**config.mk**
```make
export PLATFORM = ihp-sg13g2
export DESIGN_NAME = hazard_stall_unit_flat
export DESIGN_NICKNAME = d
export VERILOG_FILES = /design/src/rtl/hazard_stall_unit_if.sv /design/src/rtl/hazard_stall_unit.sv /design/src/flat_wrapper.sv
export SDC_FILE = /design/constraint.sdc
export NUM_CORES = 1
export LEC_CHECK = 0
export BUFFER_PORTS_ARGS = -buffer_cell sg13g2_buf_2
export CORE_UTILIZATION = 45
export DETAILED_ROUTE_END_ITERATION = 12
export GPL_TIMING_DRIVEN = 0
export PLACE_DENSITY = 0.68
export SYNTH_ARGS = -nofsm -noshare
export SYNTH_HDL_FRONTEND = slang
export SYNTH_SLANG_ARGS = --single-unit
export TNS_END_PERCENT = 10
```
**constraint.sdc**
```tcl
create_clock -name clk -period 1.7 [get_ports clk]
set_input_delay 0.34 -clock clk [delete_from_list [all_inputs] [get_ports clk]]
set_output_delay 0.34 -clock clk [all_outputs]
set_load 0.02 [all_outputs]
```
**src/rtl/hazard_stall_unit_if.sv**
```systemverilog
// Hazard/stall unit port bundle: ID-stage hazard inputs, pipeline
// control outputs and performance counters.
interface hazard_stall_unit_if #(
    parameter int CNT_W = 16
);
    logic             id_valid;
    logic [4:0]       id_rs;
    logic [4:0]       id_rt;
    logic             id_use_rs;
    logic             id_use_rt;
    logic [2:0]       id_pcsrc;
    logic             id_regwr;
    logic [4:0]       id_wraddr;
    logic             id_memrd;
    logic             ex_br_taken;
    logic             ext_stall;
    logic             pc_en;
    logic             ifid_en;
    logic             ifid_flush;
    logic             idex_flush;
    logic [CNT_W-1:0] stall_cnt;
    logic [CNT_W-1:0] flush_cnt;

    modport master (
        output id_valid, id_rs, id_rt, id_use_rs, id_use_rt, id_pcsrc,
        output id_regwr, id_wraddr, id_memrd, ex_br_taken, ext_stall,
        input  pc_en, ifid_en, ifid_flush, idex_flush,
        input  stall_cnt, flush_cnt
    );

    modport slave (
        input  id_valid, id_rs, id_rt, id_use_rs, id_use_rt, id_pcsrc,
        input  id_regwr, id_wraddr, id_memrd, ex_br_taken, ext_stall,
        output pc_en, ifid_en, ifid_flush, idex_flush,
        output stall_cnt, flush_cnt
    );
endinterface

```
**src/rtl/hazard_stall_unit.sv**
```systemverilog
// Detects load-use and load-to-jr hazards that forwarding cannot cover,
// drives PC/IF/ID/ID/EX stall and flush controls, counts stalls and flushes.
module hazard_stall_unit #(
    parameter int         CNT_W    = 16,
    parameter logic [4:0] ZERO_REG = 5'd0
) (
    input logic                clk,
    input logic                reset,
    hazard_stall_unit_if.slave hs
);
    logic             ex_wr_q, ex_wr_d;
    logic [4:0]       ex_dst_q, ex_dst_d;
    logic             ex_ld_q, ex_ld_d;
    logic             mem_wr_q, mem_wr_d;
    logic [4:0]       mem_dst_q, mem_dst_d;
    logic             mem_ld_q, mem_ld_d;
    logic [CNT_W-1:0] stall_cnt_q, stall_cnt_d;
    logic [CNT_W-1:0] flush_cnt_q, flush_cnt_d;

    logic ex_load;
    logic mem_load;
    logic rs_hit_ex;
    logic rt_hit_ex;
    logic rs_hit_mem;
    logic lu_haz;
    logic jr_haz;
    logic haz;
    logic jump;
    logic pc_en;
    logic ifid_en;
    logic ifid_flush;
    logic idex_flush;
    logic stall_inc;
    logic flush_inc;

    always_comb begin
        ex_load    = ex_ld_q & ex_wr_q;
        mem_load   = mem_ld_q & mem_wr_q;
        rs_hit_ex  = (hs.id_rs != ZERO_REG) && (hs.id_rs == ex_dst_q);
        rt_hit_ex  = (hs.id_rt != ZERO_REG) && (hs.id_rt == ex_dst_q);
        rs_hit_mem = (hs.id_rs != ZERO_REG) && (hs.id_rs == mem_dst_q);
        lu_haz     = hs.id_valid & ex_load &
                     ((hs.id_use_rs & rs_hit_ex) |
                      (hs.id_use_rt & rt_hit_ex));
        // jr needs its target in ID, so a load in EX or MEM both block it
        jr_haz     = hs.id_valid & (hs.id_pcsrc == 3'd3) &
                     ((ex_load & rs_hit_ex) | (mem_load & rs_hit_mem));
        haz        = lu_haz | jr_haz;
        jump       = hs.id_valid &
                     ((hs.id_pcsrc == 3'd2) | (hs.id_pcsrc == 3'd3));
    end

    always_comb begin
        pc_en      = 1'b1;
        ifid_en    = 1'b1;
        ifid_flush = 1'b0;
        idex_flush = 1'b0;
        stall_inc  = 1'b0;
        flush_inc  = 1'b0;
        if (reset) begin
            pc_en      = 1'b0;
            ifid_en    = 1'b0;
            ifid_flush = 1'b1;
            idex_flush = 1'b1;
        end else if (hs.ext_stall) begin
            pc_en      = 1'b0;
            ifid_en    = 1'b0;
        end else if (hs.ex_br_taken) begin
            ifid_flush = 1'b1;
            idex_flush = 1'b1;
            flush_inc  = 1'b1;
        end else if (haz) begin
            pc_en      = 1'b0;
            ifid_en    = 1'b0;
            idex_flush = 1'b1;
            stall_inc  = 1'b1;
        end else if (jump) begin
            ifid_flush = 1'b1;
            flush_inc  = 1'b1;
        end
    end

    always_comb begin
        ex_wr_d   = ex_wr_q;
        ex_dst_d  = ex_dst_q;
        ex_ld_d   = ex_ld_q;
        mem_wr_d  = mem_wr_q;
        mem_dst_d = mem_dst_q;
        mem_ld_d  = mem_ld_q;
        if (!hs.ext_stall) begin
            mem_wr_d  = ex_wr_q;
            mem_dst_d = ex_dst_q;
            mem_ld_d  = ex_ld_q;
            if (hs.id_valid && !idex_flush) begin
                ex_wr_d  = hs.id_regwr;
                ex_dst_d = hs.id_wraddr;
                ex_ld_d  = hs.id_memrd;
            end else begin
                ex_wr_d  = 1'b0;
                ex_dst_d = 5'd0;
                ex_ld_d  = 1'b0;
            end
        end
    end

    // saturating counters: stop at all-ones instead of wrapping
    always_comb begin
        stall_cnt_d = stall_cnt_q;
        flush_cnt_d = flush_cnt_q;
        if (stall_inc && (stall_cnt_q != {CNT_W{1'b1}}))
            stall_cnt_d = stall_cnt_q + 1'b1;
        if (flush_inc && (flush_cnt_q != {CNT_W{1'b1}}))
            flush_cnt_d = flush_cnt_q + 1'b1;
    end

    always_ff @(posedge clk) begin
        if (reset) begin
            ex_wr_q     <= 1'b0;
            ex_dst_q    <= 5'd0;
            ex_ld_q     <= 1'b0;
            mem_wr_q    <= 1'b0;
            mem_dst_q   <= 5'd0;
            mem_ld_q    <= 1'b0;
            stall_cnt_q <= '0;
            flush_cnt_q <= '0;
        end else begin
            ex_wr_q     <= ex_wr_d;
            ex_dst_q    <= ex_dst_d;
            ex_ld_q     <= ex_ld_d;
            mem_wr_q    <= mem_wr_d;
            mem_dst_q   <= mem_dst_d;
            mem_ld_q    <= mem_ld_d;
            stall_cnt_q <= stall_cnt_d;
            flush_cnt_q <= flush_cnt_d;
        end
    end

    assign hs.pc_en      = pc_en;
    assign hs.ifid_en    = ifid_en;
    assign hs.ifid_flush = ifid_flush;
    assign hs.idex_flush = idex_flush;
    assign hs.stall_cnt  = stall_cnt_q;
    assign hs.flush_cnt  = flush_cnt_q;
endmodule

```
**src/flat_wrapper.sv**
```systemverilog
// flat-port wrapper written by rule: the top's interface ports become plain ports
module hazard_stall_unit_flat 
#(
    parameter int         CNT_W    = 16,
    parameter logic [4:0] ZERO_REG = 5'd0
)
  (clk, reset, hs_id_valid, hs_id_rs, hs_id_rt, hs_id_use_rs, hs_id_use_rt, hs_id_pcsrc, hs_id_regwr, hs_id_wraddr, hs_id_memrd, hs_ex_br_taken, hs_ext_stall, hs_pc_en, hs_ifid_en, hs_ifid_flush, hs_idex_flush, hs_stall_cnt, hs_flush_cnt);
  hazard_stall_unit_if #(.CNT_W(CNT_W)) hs_i ();
  input logic clk;
  input logic reset;
  input wire logic [$bits(hs_i.id_valid)-1:0] hs_id_valid;
  input wire logic [$bits(hs_i.id_rs)-1:0] hs_id_rs;
  input wire logic [$bits(hs_i.id_rt)-1:0] hs_id_rt;
  input wire logic [$bits(hs_i.id_use_rs)-1:0] hs_id_use_rs;
  input wire logic [$bits(hs_i.id_use_rt)-1:0] hs_id_use_rt;
  input wire logic [$bits(hs_i.id_pcsrc)-1:0] hs_id_pcsrc;
  input wire logic [$bits(hs_i.id_regwr)-1:0] hs_id_regwr;
  input wire logic [$bits(hs_i.id_wraddr)-1:0] hs_id_wraddr;
  input wire logic [$bits(hs_i.id_memrd)-1:0] hs_id_memrd;
  input wire logic [$bits(hs_i.ex_br_taken)-1:0] hs_ex_br_taken;
  input wire logic [$bits(hs_i.ext_stall)-1:0] hs_ext_stall;
  output wire logic [$bits(hs_i.pc_en)-1:0] hs_pc_en;
  output wire logic [$bits(hs_i.ifid_en)-1:0] hs_ifid_en;
  output wire logic [$bits(hs_i.ifid_flush)-1:0] hs_ifid_flush;
  output wire logic [$bits(hs_i.idex_flush)-1:0] hs_idex_flush;
  output wire logic [$bits(hs_i.stall_cnt)-1:0] hs_stall_cnt;
  output wire logic [$bits(hs_i.flush_cnt)-1:0] hs_flush_cnt;
  assign hs_i.id_valid = hs_id_valid;
  assign hs_i.id_rs = hs_id_rs;
  assign hs_i.id_rt = hs_id_rt;
  assign hs_i.id_use_rs = hs_id_use_rs;
  assign hs_i.id_use_rt = hs_id_use_rt;
  assign hs_i.id_pcsrc = hs_id_pcsrc;
  assign hs_i.id_regwr = hs_id_regwr;
  assign hs_i.id_wraddr = hs_id_wraddr;
  assign hs_i.id_memrd = hs_id_memrd;
  assign hs_i.ex_br_taken = hs_ex_br_taken;
  assign hs_i.ext_stall = hs_ext_stall;
  assign hs_pc_en = hs_i.pc_en;
  assign hs_ifid_en = hs_i.ifid_en;
  assign hs_ifid_flush = hs_i.ifid_flush;
  assign hs_idex_flush = hs_i.idex_flush;
  assign hs_stall_cnt = hs_i.stall_cnt;
  assign hs_flush_cnt = hs_i.flush_cnt;
  hazard_stall_unit #(.CNT_W(CNT_W), .ZERO_REG(ZERO_REG)) u_core (.clk(clk), .reset(reset), .hs(hs_i));
endmodule
```
* After elaboration in Yosys (flattened, before gate mapping)
Cells that the tools add are included. Widths: inputs -> output; s select.
Cells by class: add/sub/neg operators 2, div/mod/pow operators 0, equality and inequality tests 7, multipliers 0, mux-type cells 20, bitwise operators 15, reduce and logical (&&, ||, !) cells 9, shift operators 0, order comparisons 0
Operators by type and width (number):
- $add 16x1->16 const B | 2
- $ne 16x16->1 const B | 2
- $mux 1 | 19
- $eq 5x5->1 | 3
- $and 1x1->1 | 11
- $reduce_bool 5->1 | 2
- $eq 3x2->1 const B | 2
- $logic_and 1x1->1 | 6
- $mux 5 | 1
- $or 1x1->1 | 4
- $logic_not 1->1 | 1
Word-level totals: memories kept 0, word-level logic and storage cells 61, latch bits 0, bits of input ports 27, register bits after elaboration 46, memory bits (writable) 0, ROM bits 0, output and inout bits 36

* Longest topological paths before layout
depth after elaboration 13, mapped depth 9, depth with buffers taken out 6

* Least setup slack after synthesis
Ideal clock, no wire load.
path type input port to output port, start input hs_id_rs[1], end output hs_pc_en, buffers on the path 3, data required time 1.360 ns, cell stages on the path 8, slack 0.008 ns, arrival 1.352 ns, path through xor2_1 -> nor4_1 -> a22oi_1 -> o21ai_1 -> buf_4 -> buf_2 -> a21oi_1 -> buf_1
Between the ends: cells in the longest elaborated chain, start to end 10, elaborated cells between the ends (all ways) 17, classes of those cells eq/ne (2); mux (4); bitwise (8); reduce/logical (3)
Ends and longest elaborated chain:
- start: declaration | RTL line flat_wrapper.sv:12 | input wire logic [$bits(hs_i.id_rs)-1:0] hs_id_rs;
- $eq 5x5->1, or another cell as far along | RTL line hazard_stall_unit.sv:39 | rs_hit_ex = (hs.id_rs != ZERO_REG) && (hs.id_rs == ex_dst_q);
- $logic_and 1x1->1, on equally long branches | RTL line hazard_stall_unit.sv:39, hazard_stall_unit.sv:41
- $and 1x1->1, on equally long branches | RTL line hazard_stall_unit.sv:43, hazard_stall_unit.sv:47
- $or 1x1->1, on equally long branches | RTL line hazard_stall_unit.sv:43, hazard_stall_unit.sv:47
- $and 1x1->1, on equally long branches | RTL line hazard_stall_unit.sv:42, hazard_stall_unit.sv:46
- $or 1x1->1 (*) | RTL line hazard_stall_unit.sv:48 | haz = lu_haz | jr_haz;
- $mux 1 (*) (4 in series)
- end: declaration | RTL line flat_wrapper.sv:22 | output wire logic [$bits(hs_i.pc_en)-1:0] hs_pc_en;
Mark *: on every way between the ends. The rest lies on a longest branch, timed or not.

* Worst setup path in the final report
start register u_core.mem_dst_q[4], end output hs_idex_flush
Between the ends: cells in the longest elaborated chain, start to end 10
Ends and longest elaborated chain:
- start: declaration | RTL line hazard_stall_unit.sv:15 | logic [4:0] mem_dst_q, mem_dst_d;
- start signal: assignment | RTL line hazard_stall_unit.sv:131 | mem_dst_q <= mem_dst_d;
- $eq 5x5->1 | RTL line hazard_stall_unit.sv:41 | rs_hit_mem = (hs.id_rs != ZERO_REG) && (hs.id_rs == mem_dst_q);
- $logic_and 1x1->1 | RTL line hazard_stall_unit.sv:41
- $and 1x1->1 | RTL line hazard_stall_unit.sv:47 | ((ex_load & rs_hit_ex) | (mem_load & rs_hit_mem));
- $or 1x1->1 | RTL line hazard_stall_unit.sv:47
- $and 1x1->1 | RTL line hazard_stall_unit.sv:46 | jr_haz = hs.id_valid & (hs.id_pcsrc == 3'd3) &
- $or 1x1->1 | RTL line hazard_stall_unit.sv:48
- $mux 1 | RTL line hazard_stall_unit.sv:72 | end else if (haz) begin
- $mux 1 | RTL line hazard_stall_unit.sv:68 | end else if (hs.ex_br_taken) begin
- $mux 1 | RTL line hazard_stall_unit.sv:65 | end else if (hs.ext_stall) begin
- $mux 1 | RTL line hazard_stall_unit.sv:60 | if (reset) begin
- end: declaration | RTL line flat_wrapper.sv:25 | output wire logic [$bits(hs_i.idex_flush)-1:0] hs_idex_flush;
Every way passes these cells.

==> impl_metrics.tcl <==
set metrics [dict create \
    synth_xor_area_share_pct 3.986 \
    cts_htree_levels 3 \
    fp.dieW_um 141.4 \
    synth.avg_cell_area_um2 15.17 \
    fillers 610 \
    endpoint_kind "primary output" \
    hpwl_um 8355 \
    syn_inst 336 \
    cts_buffers 9 \
    io_buffers 61 \
    ys_top_cells_by_area "dfrbpq_1 44%, mux2_1 7.1%, nand2_1 5.4%" \
    dpl.cell_count 457 \
    regArea_mm2 0.002266 \
    setup_viol 3 \
    synthSimpleGateAreaFrac_pct 29.93 \
    groute.usage.overall_pct 7.590 \
    synth-compound-area-share_pct 8.895 \
    grt_pass1_wl_um 17220 \
    drv_fanout 0 \
    std_cell_rows 27 \
    cp.arrival_ns 1.42 \
    worstMarginPinSlew_ns 0.3262 \
    critPathMaxFanout 4 \
    ys_warn_count 1 \
    violations "setup timing" \
    finalMaxSlewViolations 0 \
    status "finished, violations left" \
    via_per_inst 5.576 \
    ir_worst_vdd_mv 4.688 \
    core_area_mm2 0.01083 \
    grt_max_degree 9 \
    drc_errors 0 \
    hold_viol_final 0 \
    synthMuxAreaShare_pct 7.118 \
    setup_ws_ns -0.06205 \
    power.density_mw_per_mm2 317.4 \
    rrSetupSlack_ns 0.16 \
    netlist_area_mm2 0.005098 \
    nWellTaps 0 \
    syn_to_final_growth_pct 26.12 \
    cts_tree "built" \
    synth_seq_area_share_pct 44.20 \
    grt_setup_unrepaired "yes" \
    startpoint_type "flip-flop" \
    drtPass1Iterations 4 \
    cts_buffer_depth 2 \
    die_y_um 141.4 \
    grt_overflow 0 \
    multi_input_area_mm2 0.002589 \
    clk_pin_slew_ns 0.05 \
    drive_above_1_share_pct 20.79 \
    fin_crit_ns 1.762 \
    final_cells 481 \
    place_congestion 0.5028 \
    drt_iter0_markers 236 \
    initial_core_util_pct 47.09 \
    vias 2682 \
    worst_hold_path_type "flip-flop to flip-flop" \
    ios 63 \
    synth.distinct_cells 34 \
    ant_nets 0 \
    hold_buffers 0 \
    min_period_over_period_pct 103.7 \
    wl_um 10830 \
    skew_ns 0.004287 \
    clkLatencyLatePin_ns 0.23 \
    fmax_ghz 0.5675 \
    synth_largest_area_cell "dfrbpq_1" \
    ctsRootBufferMaster "buf_4" \
    ys_ff_latch 46 \
    fin_nets 508 \
    required_ns 1.36 \
    antenna_found_initial 0 \
    drv_cap 0 \
    worstSetupPathType "flip-flop to primary output" \
    p_leak_nw 299.2 \
    antenna_cells 0 \
    post-route-util_pct 59.39 \
    yosysTopAreaCellShare_pct 44.20 \
    grt_pass1_vias 2796 \
    cts_sinks 46 \
    synth_comb_area_leader "simple AND/OR/NAND/NOR gates" \
    die_area_mm2 0.02001 \
    max_slew_margin_pct 86.99 \
    routedWlPerCell_um 22.52 \
]
[cells in the mapped netlist, drive strengths merged]
cell / number
a21oi: 23
and3: 1
nand4: 12
or2: 3
and2: 9
nand3: 18
nand2b: 1
xor2: 12
nor4: 10
a21o: 6
buf: 18
a22oi: 2
o21ai: 13
mux2: 20
nor2: 26
inv: 23
nand3b: 2
nand2: 39
or3: 2
nor2b: 18
or4: 1
a221oi: 2
dfrbpq: 46
nor3: 20
xnor2: 2
tiehi: 1
and4: 6
[power by group]
| group | internal, mW | switching [mW] |
|---|---|---|
| Combinational | 0.0484 | 0.0781 |
| Clock | 0.198 | 0.243 |
| Sequential | 1.47 | 0.00493 |
| Total | 1.71 | 0.326 |
[registers in the layout, indices dropped and copies added (netlist names)]
register / flops
u_core.mem_dst_q: 5
u_core.hs.flush_cnt: 16
u_core.mem_wr_q: 1
u_core.hs.stall_cnt: 16
u_core.ex_dst_q: 5
u_core.ex_wr_q: 1
u_core.mem_ld_q: 1
u_core.ex_ld_q: 1
[area by class of cell]
class | instances | area share [%]
Multi-Input combinational cell | 248 | 40.27
Timing Repair Buffer | 89 | 12.10
Clock inverter | 2 | 0.1693
Tie cell | 46 | 5.192
Clock buffer | 9 | 2.032
Buffer | 18 | 3.047
Sequential cell | 46 | 35.24
Inverter | 23 | 1.947
[logic make-up (layout without fill, tap and decap cells)]
family	after synthesis	in the layout
other cells	1	46
flops	46	46
mux	20	20
simple gates	168	168
compound gates	46	46
xor+xnor	14	14
buf+inv	41	141
[critical path, stage by stage (launching register included)]
cell      delay (ns)
dfrbpq_2        0.19
xor2_1          0.11
nor4_2          0.16
a22oi_1         0.12
o21ai_1         0.12
buf_4           0.13
buf_8           0.08
a21oi_2         0.04
o21ai_1         0.10
buf_2           0.13
[path summary, 6_finish.rpt]
check / startpoint / end / depth (start not counted)
max reg2reg: u_core.ex_dst_q[0] / u_core.hs.flush_cnt[8] / 12
min: u_core.mem_wr_q / u_core.mem_wr_q / 2
max: u_core.mem_dst_q[4] / hs_idex_flush / 9
min reg2reg: u_core.mem_wr_q / u_core.mem_wr_q / 2
[through the flow]
step	power [mW]	TNS [ns]	instance area [um^2]	hold WS [ns]	worst slack (ns)
2_1_floorplan	1.558	0	5425	0.2788	0.007738
3_3_place_gp	1.603	-0.8177	5978	0.2894	-0.2700
3_5_place_dp	1.613	-1.856	6087	0.2921	-0.3800
4_1_cts	2.061	-0.2568	6432	0.3060	-0.1211
5_1_grt	2.115	-0.5711	6430	0.3083	-0.1934
6_report	2.041	-0.1177	6430	0.3031	-0.06205
[placed cells by master (no fill, tap or decap), drive strengths merged, types with 2 or more instances in the layout]
cell / n
buf: 116
nor4: 10
dfrbpq: 46
a221oi: 2
mux2: 20
tiehi: 46
o21ai: 13
inv: 25
nand4: 12
xor2: 12
nand3b: 2
or3: 2
a21o: 6
nor2: 26
a21oi: 23
and4: 6
a22oi: 2
nor3: 20
nand3: 18
xnor2: 2
nor2b: 18
or2: 3
nand2: 39
and2: 9
[per-layer routing]
metal	vias to the layer above	global-route usage (%)	wire (um)
Metal5	-	0	0
Metal4	0	0.09298	381
Metal3	76	11.99	4735
Metal2	1166	19.08	5716
Metal1	1440	-	-
[timing repair]
action / CTS / global route
setup buffers: 11 / 3
resized for setup: 19 / 5
setup endpoints to repair: 4 / 6
pin swaps: 8 / 5
hold endpoints to repair: 0 / 0
(Power assumes the default switching activity.)
